[config.mk]
export PLATFORM = ihp-sg13g2
export DESIGN_NAME = enc_onehot2bin
export DESIGN_NICKNAME = d
export VERILOG_FILES = /design/src/rtl/enc_onehot2bin.sv
export SDC_FILE = /design/constraint.sdc
export NUM_CORES = 1
export LEC_CHECK = 0
export ABC_AREA = 0
export ABC_CLOCK_PERIOD_IN_PS = 1000
export CORE_AREA = 18 18 81 84
export CTS_CLUSTER_SIZE = 7
export DETAILED_ROUTE_END_ITERATION = 8
export DIE_AREA = 0 0 99 102
export DONT_BUFFER_PORTS = 1
export PLACE_DENSITY = 0.6
export SLEW_MARGIN = 20
export SYNTH_ARGS = -nofsm -noshare
export SYNTH_HDL_FRONTEND = slang
export SYNTH_SLANG_ARGS = --single-unit
[constraint.sdc]
create_clock -name clk -period 1 [get_ports clk]
set_clock_uncertainty 0.1 [all_clocks]
set_input_delay 0 -clock clk [delete_from_list [all_inputs] [get_ports clk]]
set_output_delay 0 -clock clk [all_outputs]
set_load 0.005 [all_outputs]
[src/rtl/enc_onehot2bin.sv]
// Registered one-hot to binary encoder with valid/ready on both sides and a saturating error counter.
// Define ONEHOT2BIN_STRICT_EN to treat multi-hot input as an error; otherwise it priority-encodes to the lowest set bit.
module enc_onehot2bin #(
    parameter int WIDTH = 15,
    parameter int BIN_W = 4,
    parameter int CNT_W = 8
) (
    input  logic             clk,
    input  logic             rst,
    input  logic             in_valid,
    output logic             in_ready,
    input  logic [WIDTH-1:0] in,
    output logic             out_valid,
    input  logic             out_ready,
    output logic [BIN_W-1:0] out,
    output logic             out_err,
    input  logic             err_clr,
    output logic [CNT_W-1:0] err_cnt
);

    // Handshake: a beat transfers on any rising edge where valid && ready are both 1.
    // in_ready depends combinationally on out_ready so a full register can be
    // drained and refilled on the same edge; it is held low during reset.

    logic [BIN_W-1:0] dec_idx;
    logic [BIN_W-1:0] dec_bin;
    logic             dec_zero;
    logic             dec_err;
    logic             in_accept;

    // Scanning downward leaves the lowest set index in dec_idx.
    always_comb begin
        dec_idx = '0;
        for (int i = WIDTH - 1; i >= 0; i--) begin
            if (in[i]) begin
                dec_idx = BIN_W'(i);
            end
        end
    end

    assign dec_zero = (in == '0);

`ifdef ONEHOT2BIN_STRICT_EN
    logic dec_multi;
    assign dec_multi = |(in & (in - WIDTH'(1)));
    assign dec_err   = dec_zero | dec_multi;
    assign dec_bin   = dec_err ? '0 : dec_idx;
`else
    assign dec_err   = dec_zero;
    assign dec_bin   = dec_idx;
`endif

    assign in_ready  = rst && (!out_valid || out_ready);
    assign in_accept = in_valid && in_ready;

    always_ff @(posedge clk) begin
        if (!rst) begin
            out_valid <= 1'b0;
            out       <= '0;
            out_err   <= 1'b0;
        end else if (in_accept) begin
            out_valid <= 1'b1;
            out       <= dec_bin;
            out_err   <= dec_err;
        end else if (out_valid && out_ready) begin
            out_valid <= 1'b0;
        end
    end

    // Clear wins over a coincident increment; the count sticks at all-ones.
    always_ff @(posedge clk) begin
        if (!rst) begin
            err_cnt <= '0;
        end else if (err_clr) begin
            err_cnt <= '0;
        end else if (in_accept && dec_err && (err_cnt != '1)) begin
            err_cnt <= err_cnt + CNT_W'(1);
        end
    end

endmodule

After elaboration in Yosys (flattened, before gate mapping)

Cells that the tools add are included.

Bitwise gates (word level): 1
Add/subtract/negate cells: 1
Muxes and demuxes: 17
Eq/ne operators: 1
Reduce and logical (&&, ||, !) cells: 10

Operators by type and width:

| kind                                                          | count |
|---|---|
| 4-bit two-way mux                                             | 15 |
| 15-bit logical NOT                                            | 1 |
| 8-bit by 1-bit adder with 8-bit output, second input constant | 1 |
| 8-bit != test, second input constant                          | 1 |
| 1-bit logical AND                                             | 5 |
| 1-bit two-way mux                                             | 2 |
| 2-bit nonzero test                                            | 1 |
| 2-bit OR reduction                                            | 1 |
| 1-bit logical NOT                                             | 1 |
| 1-bit logical OR                                              | 1 |
| 1-bit NOT                                                     | 1 |

Output and inout bits: 15
Logic and storage cells: 34
Register bits after elaboration: 14

Longest topological paths before layout

Gate-level depths: netlist of run 1.

Word-level depth: 15
Gate-level depth with buffers: 7
Gate-level depth less buffers: 5

Least setup slack after synthesis of run 1

No wires, ideal clock.

Path type: register to register
Start point: register err_cnt[5]
End point: register err_cnt[1]
Arrival time: 0.793 ns
Setup slack: -0.017 ns
Cell stages (with the launch flop): 6
Buffers on the path: 0
Data required time: 0.776 ns
Cells stage by stage: dfrbpq_1 -> nand4_1 -> nor3_1 -> nor4_1 -> xnor2_1 -> nor2_1

Longest elaborated chain between the ends: 2

RTL lines:

| item                     | line | RTL |
|---|---|---|
| start: declaration       | 18   | `output logic [CNT_W-1:0] err_cnt` |
| start signal: assignment | 77   | `err_cnt <= err_cnt + CNT_W'(1);` |
| 8-bit != test            | 76   | `end else if (in_accept && dec_err && (err_cnt != '1)) begin` |
| 1-bit logical AND        | 76   |  |

Every way passes these cells.
A chain may end at the register's enable or synchronous reset.

Worst setup path after layout of run 1

Start point: register err_cnt[2]
End point: register err_cnt[4]

Longest elaborated chain between the ends: 2
Elaborated cells between the ends (all ways): 3
Classes of those cells: add/sub: 1; eq/ne: 1; reduce/logical: 1

RTL lines:

| item |
|---|
| parallel branches: the longest is 2 deep, another holds 8-bit by 1-bit adder with 8-bit output |

Several ways; the timed one is not identified.

==> results of run 1 <==
==> where the power goes <==
part	internal (mW)	switching, mW
combinational	0.0289	0.0287
sequential	0.755	0.00234
clock	0.0606	0.111
total	0.845	0.142
==> cell type report <==
class	instances	area (µm²)
fillers	247	2020
flip-flops and latches	14	691
clock buffers	3	27.2
multi-input cells	78	878
tie cells	14	102
inverters	6	32.7
repair buffers	27	254
==> what timing repair did <==
item / in CTS / in global routing
pin swaps: 3 / 4
setup buffers: 1 / 4
hold endpoints to repair: 15 / 7
resized for setup: 6 / 11
endpoints found under the setup margin: 8 / 13
==> kinds of logic (layout without fill, tap and decap cells) <==
kind of cell | Yosys count | in the layout
XOR/XNOR | 6 | 6
AND/OR/NAND/NOR | 60 | 60
buffers and inverters | 8 | 36
other | 1 | 14
flip-flops | 14 | 14
AO/OA/AOI/OAI | 12 | 12
==> sequential cells by signal (all words and copies together), names as in the netlist <==
register	flops
err_cnt	8
out_valid	1
out	4
out_err	1
==> synthesized netlist by cell type <==
library cell  instances  area share (%)
dfrbpq_1             14              44
nor2_1               12             5.6
nand2b_1              7             4.1
nor3_1                7             4.1
inv_1                 6             2.1
xnor2_1               6             5.6
a21oi_1               5             2.9
nand3_1               5             2.9
nor4_1                5             3.5
nor2b_1               4             2.3
o21ai_1               4             2.3
and2_1                3             1.7
nand2_1               3             1.4
nand4_1               3             2.1
nor4_2                3             4.2
or2_1                 3             1.7
a221oi_1              2             1.9
a22oi_1               1            0.70
and2_2                1            0.70
and3_1                1            0.82
buf_4                 1            0.93
buf_8                 1             1.5
nand2_2               1            0.70
nor2_2                1            0.70
or3_2                 1            0.93
tiehi                 1            0.47
==> per-layer routing <==
metal	global-route usage (%)	routed length, µm	vias up
Metal1	-	-	432
Metal2	12.5	1900	359
Metal3	6.99	1400	20
Metal4	0	43	0
Metal5	0	0	-
==> worst min-delay path by stage <==
stage / slack [ns] / from / cells past startpoint / end
after global routing: -0.22 / rst / 1 / out_valid
after CTS: -0.20 / rst / 1 / out_valid
after floorplan: 0.03 / rst / 2 / in_ready
final: -0.20 / rst / 1 / out_valid
after detailed placement: -0.03 / rst / 1 / in_ready
after global placement: -0.03 / rst / 1 / in_ready
==> worst reg2reg max path: stages, from the launching register on <==
cell	delay (ns)
dfrbpq_2	0.22
and3_1	0.14
nand3_1	0.18
nor4_2	0.18
xnor2_1	0.13
nor2_1	0.04
==> stage by stage <==
| stage | instance area [µm²] | hold WS (ns) |
|---|---|---|
| after floorplan | 1660 | 0.0304 |
| after global placement | 1780 | -0.0273 |
| after detailed placement | 1780 | -0.0269 |
| after CTS | 1890 | -0.201 |
| after global routing | 1980 | -0.220 |
| final | 1980 | -0.197 |
==> impl_metrics.toml, run 1 <==
[status]
status = "finished with violations"
violations = "hold timing, setup timing"

[route]
vias = 811
wl_per_cell_um = 23.5
drc = 0
viasPerCell = 5.71
dr.pass1.iters = 4
wl_mm = 3.34
antenna_left = 0
drt_iter0_drc = 48

[timing]
finalSetupViolCount = 6
max_freq_mhz = 912
worst_slew_pin_slew_ns = 0.176
final.setup.tns_ns = -0.282
hold_slack_ns = -0.197
fanout_violations = 0
fin_crit_ns = 1.10
relSlewSlack_pct = 93.0
grt_setup_unrepaired = "yes"
postLayoutSetupSlackWorst_ns = -0.0966
finalHoldViolCount = 7
fin_crit_sh_pct = 110
drv_slew = 0

[synthesis]
synth_seq_cells = 14
synth_compound_area_share_pct = 7.81
yosys_warnings = 1
synthMuxAreaShare_pct = 0
syn_inst = 101
syn_area_um2 = 1560
syn_area_per_cell_um2 = 15.4
synthXorXnorAreaFrac_pct = 5.59
synth_simple_gate_area_share_pct = 37.5
synth_comb_area_leader = "simple AND/OR/NAND/NOR gates"
yosysSeqAreaShare_pct = 44.1
yosys.cell_types.count = 26

[final_layout]
diodes = 0
final_cell_mix = "buf_1, tiehi, nor2_1, dfrbpq_1"
finalNonFillerCells = 142
layout-drive-gt1-share_pct = 21.8
fin_util_pct = 49.5
nNetsFinal = 164
area_growth_pct = 27.5
layout_commonest_cell = "buf_1"

[setup_path]
crit_type = "reg -> reg"
critPathBufInv = 0
critPathSlowestCell = "dfrbpq_2"
critPathRequiredTime_ns = 0.97
r2r_end = "err_cnt[4]"
crit_chain = "and3_1 -> nand3_1 -> nor4_2 -> xnor2_1 -> nor2_1"
cp_max_fo = 4
crit_end = "err_cnt[4]"
rrSetupSlack_ns = -0.1
worst-path-stages = 5
ff2ff_path_depth = 5
critPathTopFamily = "simple AND/OR/NAND/NOR gates"
start_kind = "flip-flop"
reg2reg_from = "err_cnt[2]"
critPathCaptureType = "flip-flop"
critical_path.startpoint = "err_cnt[2]"
cp.arrival_ns = 1.06
cp_slowest_stage_delay_ns = 0.22

[grt]
grt_pass1_wl_mm = 5.26
grt_usage_pct = 4.74
grt_pass1_vias = 806
antenna_found_initial = 0
grt_overflow = 0
grt_start_max_net_pins = 10

[place]
post-place-ws_ns = -0.0459
post-dp-hpwl_mm = 2.67
io_buffers = 0
gp_congestion = 0.460
place_inst = 132

[floorplanning]
die_y_um = 102
initial_core_util_pct = 38.8
nWellTaps = 0
die_width_um = 99
rows = 17
core_area_um2 = 4010
dieArea_um2 = 10100
io_pins = 35

[clocking]
clkLatencyLatePin_ns = 0.17
h-tree-depth = 1
cts-root-buf = "buf_2"
cts_tree = "done"
clock-sinks = 14
clockBufferDepth = 2
path_clk_slew_ns = 0.08
cts_hold_buf = 2
numCtsBuffers = 3

[flow_run]
cap_violations = 0

[power_and_ir_drop]
max-vdd-ir-drop_v = 0.00513
p_leak_nw = 132
p_total_mw = 0.987
power_density_nw_per_um2 = 497

[worst_hold_path]
hp-class = "in -> reg"
(Power assumes the default switching activity.)
==> run 2: changes to the inputs <==
--- a/config.mk
+++ b/config.mk
@@ -7,12 +7,14 @@
 export LEC_CHECK = 0
 export ABC_AREA = 0
 export ABC_CLOCK_PERIOD_IN_PS = 1000
+export CELL_PAD_IN_SITES_DETAIL_PLACEMENT = 1
+export CELL_PAD_IN_SITES_GLOBAL_PLACEMENT = 1
 export CORE_AREA = 18 18 81 84
 export CTS_CLUSTER_SIZE = 7
 export DETAILED_ROUTE_END_ITERATION = 8
 export DIE_AREA = 0 0 99 102
 export DONT_BUFFER_PORTS = 1
-export PLACE_DENSITY = 0.6
+export PLACE_DENSITY = 0.75
 export SLEW_MARGIN = 20
 export SYNTH_ARGS = -nofsm -noshare
 export SYNTH_HDL_FRONTEND = slang
==> run 2 against run 1 <==
Compared with the run above: sequential cell count did not move; register-to-register slack improved by 0.03 ns; fmax increased by 2.6%; clock-buffer cell count unchanged; the flow still finishes with violations (hold timing, setup timing); routed wire length up 23%; global-route usage grew 0.87 points.
==> impl_metrics.toml, run 2 (same netlist as run 1, synthesis figures left out) <==
[timing]
postLayoutSetupSlackWorst_ns = -0.0686
fin_crit_ns = 1.07
finalSetupViolCount = 9
worst_slew_pin_slew_ns = 0.194
max_freq_mhz = 936
final.setup.tns_ns = -0.365
hold_slack_ns = -0.203
relSlewSlack_pct = 92.3
finalHoldViolCount = 7
fin_crit_sh_pct = 107
grt_setup_unrepaired = "yes"
fanout_violations = 0
drv_slew = 0

[final_layout]
largest_register_ffs = 8
finalNonFillerCells = 152
fin_util_pct = 51.5
reg_top3 = "err_cnt (8), out (4)"
fin_area_um2 = 2060
area_growth_pct = 32.6
layout_commonest_cell = "buf_1"
diodes = 0
nNetsFinal = 174
layout-drive-gt1-share_pct = 21.7
regMostFlops = "err_cnt"
final_cell_mix = "buf_1, tiehi, nor2_1"

[place]
gp_congestion = 0.476
place_area_um2 = 1810
post-dp-hpwl_mm = 2.96
place_inst = 137
io_buffers = 0
post-place-ws_ns = -0.0295

[route]
drt_iter0_drc = 49
dr.pass1.iters = 4
drc = 0
antenna_left = 0
wl_mm = 4.10
wl_per_cell_um = 27.0
vias = 879
viasPerCell = 5.78

[clocking]
numCtsBuffers = 3
clock-sinks = 14
h-tree-depth = 1
cts_hold_buf = 3
cts_tree = "done"
path_clk_slew_ns = 0.09
cts-root-buf = "buf_2"
clkLatencyLatePin_ns = 0.18
clockBufferDepth = 2

[status]
status = "finished with violations"
violations = "hold timing, setup timing"

[floorplanning]
die_width_um = 99
core_area_um2 = 4010
nWellTaps = 0
io_pins = 35
dieArea_um2 = 10100
initial_core_util_pct = 38.8
die_y_um = 102
rows = 17

[setup_path]
crit_chain = "buf_1 -> nand4_1 -> buf_2 -> nor3_2 -> a221oi_1"
start_kind = "flip-flop"
critPathSlowestCell = "dfrbpq_1"
critical_path.startpoint = "err_cnt[5]"
cp_slowest_stage_delay_ns = 0.21
critPathRequiredTime_ns = 0.95
cp_max_fo = 3
critPathCaptureType = "flip-flop"
cp.arrival_ns = 1.02
crit_type = "reg -> reg"
reg2reg_from = "err_cnt[5]"

[grt]
grt_pass1_vias = 926
grt_pass1_wl_mm = 6.31
grt_overflow = 0
grt_usage_pct = 5.60
antenna_found_initial = 0
grt_start_max_net_pins = 10

[power_and_ir_drop]
p_leak_nw = 113
max-vdd-ir-drop_v = 0.00193
power_density_nw_per_um2 = 485
p_total_mw = 1.00

[worst_hold_path]
min_from = "rst"
hp-class = "in -> reg"

[flow_run]
cap_violations = 0
-- run 2: worst max-delay path, delay by kind of cell (launching register included) --
kind | cells | cell delay, ns
and+or+nand+nor | 2 | 0.28
buffers and inverters | 2 | 0.26
DFF | 1 | 0.21
AOI/OAI and AO/OA | 1 | 0.09
-- run 2: path summary, 6_finish.rpt --
path         slack (ns)          to  depth (start not counted)
max               -0.07  err_cnt[6]                          5
min reg2reg        0.23      out[2]                          2
min               -0.20      out[0]                          1
max reg2reg       -0.07  err_cnt[6]                          5
-- run 2: report_power, final --
part / switching, mW / internal [mW] / total, mW
Clock: 0.120 / 0.0609 / 0.181
Sequential: 0.00269 / 0.755 / 0.758
Combinational: 0.0323 / 0.0298 / 0.0621
-- run 2: area by class of cell --
type                    instances  area (µm²)
inverters                       6        34.5
repair buffers                 37         334
multi-input cells              78         873
fillers                       299        1950
clock buffers                   3        27.2
tie cells                      14         102
flip-flops and latches         14         695
-- run 2: timing repair --
action | CTS | global route
hold endpoints to repair | 15 | 7
gates cloned | 0 | 0
gates resized for setup | 6 | 13
setup endpoints to repair | 9 | 13
setup buffers | 3 | 7
pin swaps | 5 | 10
-- run 2: per-layer routing --
layer | track usage (%) | vias up | routed length [µm]
Metal1 | - | 454 | -
Metal2 | 15.0 | 403 | 2500
Metal3 | 7.84 | 22 | 1490
Metal4 | 0.376 | 0 | 108
Metal5 | 0 | - | 0
==> run 3: changes to the inputs <==
--- a/config.mk
+++ b/config.mk
@@ -5,8 +5,9 @@
 export SDC_FILE = /design/constraint.sdc
 export NUM_CORES = 1
 export LEC_CHECK = 0
-export ABC_AREA = 0
+export ABC_AREA = 1
 export ABC_CLOCK_PERIOD_IN_PS = 1000
+export CAP_MARGIN = 5
 export CELL_PAD_IN_SITES_DETAIL_PLACEMENT = 1
 export CELL_PAD_IN_SITES_GLOBAL_PLACEMENT = 1
 export CORE_AREA = 18 18 81 84
@@ -14,7 +15,7 @@
 export DETAILED_ROUTE_END_ITERATION = 8
 export DIE_AREA = 0 0 99 102
 export DONT_BUFFER_PORTS = 1
-export PLACE_DENSITY = 0.75
+export PLACE_DENSITY = 0.76
 export SLEW_MARGIN = 20
 export SYNTH_ARGS = -nofsm -noshare
 export SYNTH_HDL_FRONTEND = slang
==> run 3 against run 2 <==
Compared with the run above: the flow finishes with violations (setup timing); die area did not move; core utilization rose by 3.7 points; worst hold slack better by 0.21 ns; sequential share of layout area down 2.4 points; critical path depth up 5; cell count up 27%; clock power about the same; register-to-register slack worse by 0.24 ns; fmax fell by 18%; via count increased by 2.6%; global-route usage is 0.11 points higher; largest cell class unchanged; largest power group unchanged.
==> impl_metrics.toml, run 3 <==
[power_and_ir_drop]
max-vdd-ir-drop_v = 0.00335
power_density_nw_per_um2 = 472
p_leak_nw = 97.0
p_total_mw = 1.04

[place]
io_buffers = 0
place_area_um2 = 1960
gp_congestion = 0.475
post-dp-hpwl_mm = 3.25

[clocking]
clock-sinks = 14
cts-root-buf = "buf_2"
h-tree-depth = 1
path_clk_slew_ns = 0.08
clkLatencyLatePin_ns = 0.18
clockBufferDepth = 2
cts_tree = "done"
numCtsBuffers = 3

[final_layout]
reg_top3 = "err_cnt (8), out (4)"
largest_register_ffs = 8
fin_util_pct = 55.2
n_fill_cell = 315
layout-drive-gt1-share_pct = 15.5
area_growth_pct = 43.9
fin_area_um2 = 2210
layout_commonest_cell = "buf_1"
nNetsFinal = 214
diodes = 0
final_cell_mix = "buf_1, inv_1, nand2_1"
regMostFlops = "err_cnt"
seq_area_um2 = 691
multiInputGateArea_um2 = 728

[grt]
grt_usage_pct = 5.72
grt_pass1_vias = 960
grt_overflow = 0
grt_pass1_wl_mm = 6.36
antenna_found_initial = 0
grt_start_max_net_pins = 9

[setup_path]
cp.arrival_ns = 1.25
start_kind = "flip-flop"
cp_slowest_stage_delay_ns = 0.21
critPathTopFamily = "simple AND/OR/NAND/NOR gates"
critPathBufInv = 2
crit_chain = "nand3_1 -> nor2_2 -> nand2_2 -> nor2b_2 -> nand2_2 -> o21ai_1 -> buf_1 -> nor2_2 -> buf_1 -> nor3_1"
crit_type = "reg -> reg"
cp_max_fo = 3
critPathSlowestCell = "dfrbpq_2"
critPathCaptureType = "flip-flop"
critPathRequiredTime_ns = 0.95

[status]
status = "finished with violations"
violations = "setup timing"

[timing]
drv_slew = 0
fin_crit_ns = 1.30
relSlewSlack_pct = 93.6
postLayoutSetupSlackWorst_ns = -0.304
max_freq_mhz = 767
fanout_violations = 0
fin_crit_sh_pct = 130
worst_slew_pin_slew_ns = 0.161
finalSetupViolCount = 8
grt_setup_unrepaired = "yes"
finalHoldViolCount = 0

[synthesis]
yosysSeqAreaShare_pct = 44.6
synth_common_cells = "inv_1, nand2_1, dfrbpq_1, nor2_1, a21oi_1"
yosys.cell_types.count = 20
synthTopCellsByArea = "dfrbpq_1, nand2_1, inv_1"
synth.largest_area_cell = "dfrbpq_1"
syn_inst = 115
ys.flop_type = "dfrbpq_1"
yosys_warnings = 1
synth_top_area_share_pct = 44.6
syn_area_per_cell_um2 = 13.4
syn_area_um2 = 1540
synth_seq_cells = 14

[floorplanning]
dieArea_um2 = 10100
io_pins = 35
nWellTaps = 0
core_area_um2 = 4010
rows = 17
die_width_um = 99
initial_core_util_pct = 38.3
die_y_um = 102

[route]
vias = 902
antenna_left = 0
drc = 0
drt_iter0_drc = 27
wl_per_cell_um = 20.4
dr.pass1.iters = 4
viasPerCell = 4.67
wl_mm = 3.95

[worst_hold_path]
hp-class = "in -> reg"

[flow_run]
cap_violations = 0
-- run 3: cell types whose count changed after synthesis, moves of 4 or more --
cell / change
nand2b_1: -7
nor2b_2: +4
xnor2_1: -4
nand2_1: +16
a21oi_1: +4
nor4_1: -4
nor2b_1: -4
inv_1: +13
-- run 3: where the power goes --
part           internal [mW]  switching [mW]
sequential             0.757         0.00370
combinational         0.0463          0.0521
clock                 0.0716           0.112
total                  0.875           0.168
-- run 3: final timing paths --
kind | to | cells after the start | slack (ns) | from
setup reg to reg | err_cnt[4] | 10 | -0.30 | err_cnt[0]
hold / removal | out[1] | 5 | 0.008 | in[0]
hold reg to reg | out[1] | 2 | 0.23 | out[1]
setup / recovery | err_cnt[4] | 10 | -0.30 | err_cnt[0]
-- run 3: final cells by class --
type                       count  area share, %
clock buffer                   4           1.56
multi-input combinational     77           32.9
inverter                      23           6.32
tie                           14           4.59
timing repair buffer          61           23.4
sequential                    14           31.3
-- run 3: worst reg2reg max path: stages (launching register included) --
cell and delay, ns:
dfrbpq_2 0.21, nand3_1 0.11, nor2_2 0.09, nand2_2 0.07, nor2b_2 0.07, nand2_2 0.05
o21ai_1 0.16, buf_1 0.12, nor2_2 0.04, buf_1 0.07, nor3_1 0.08
-- run 3: cells by family (layout without fill, tap and decap cells) --
group	count (synthesis)	count (layout)	synth area share, %
buffers and inverters	23	88	9.09
other	1	14	0.472
AO/OA/AOI/OAI	17	17	10.4
flip-flops	14	14	44.6
AND/OR/NAND/NOR	58	58	33.5
XOR/XNOR	2	2	1.89
-- run 3: through the flow --
| step | cells | setup WS [ns] | hold WS [ns] | setup TNS (ns) |
|---|---|---|---|---|
| finish | 193 | -0.304 | 0.00808 | -1.79 |
| global route | 193 | -0.435 | 0.00692 | -2.77 |
| CTS | 190 | -0.295 | 0.00471 | -1.79 |
| detailed placement | 172 | -0.315 | 0.00636 | -1.93 |
| global placement | 172 | -0.198 | -0.00546 | -1.06 |
| floorplan | 128 | -0.250 | -0.0409 | -1.09 |
-- run 3: repair_timing --
action | in CTS | in global routing
setup endpoints to repair | 8 | 10
hold endpoints to repair | 14 | 0
setup buffers | 9 | 6
gates resized for setup | 3 | 5
hold buffers | 7 | 0
pin swaps | 5 | 4
-- run 3: metal layers --
metal	wire length (µm)	GRT usage (%)	part of all wire (%)
Metal5	0	0	0
Metal4	6	0	0.15
Metal2	2540	16.4	64
Metal3	1400	7.43	35
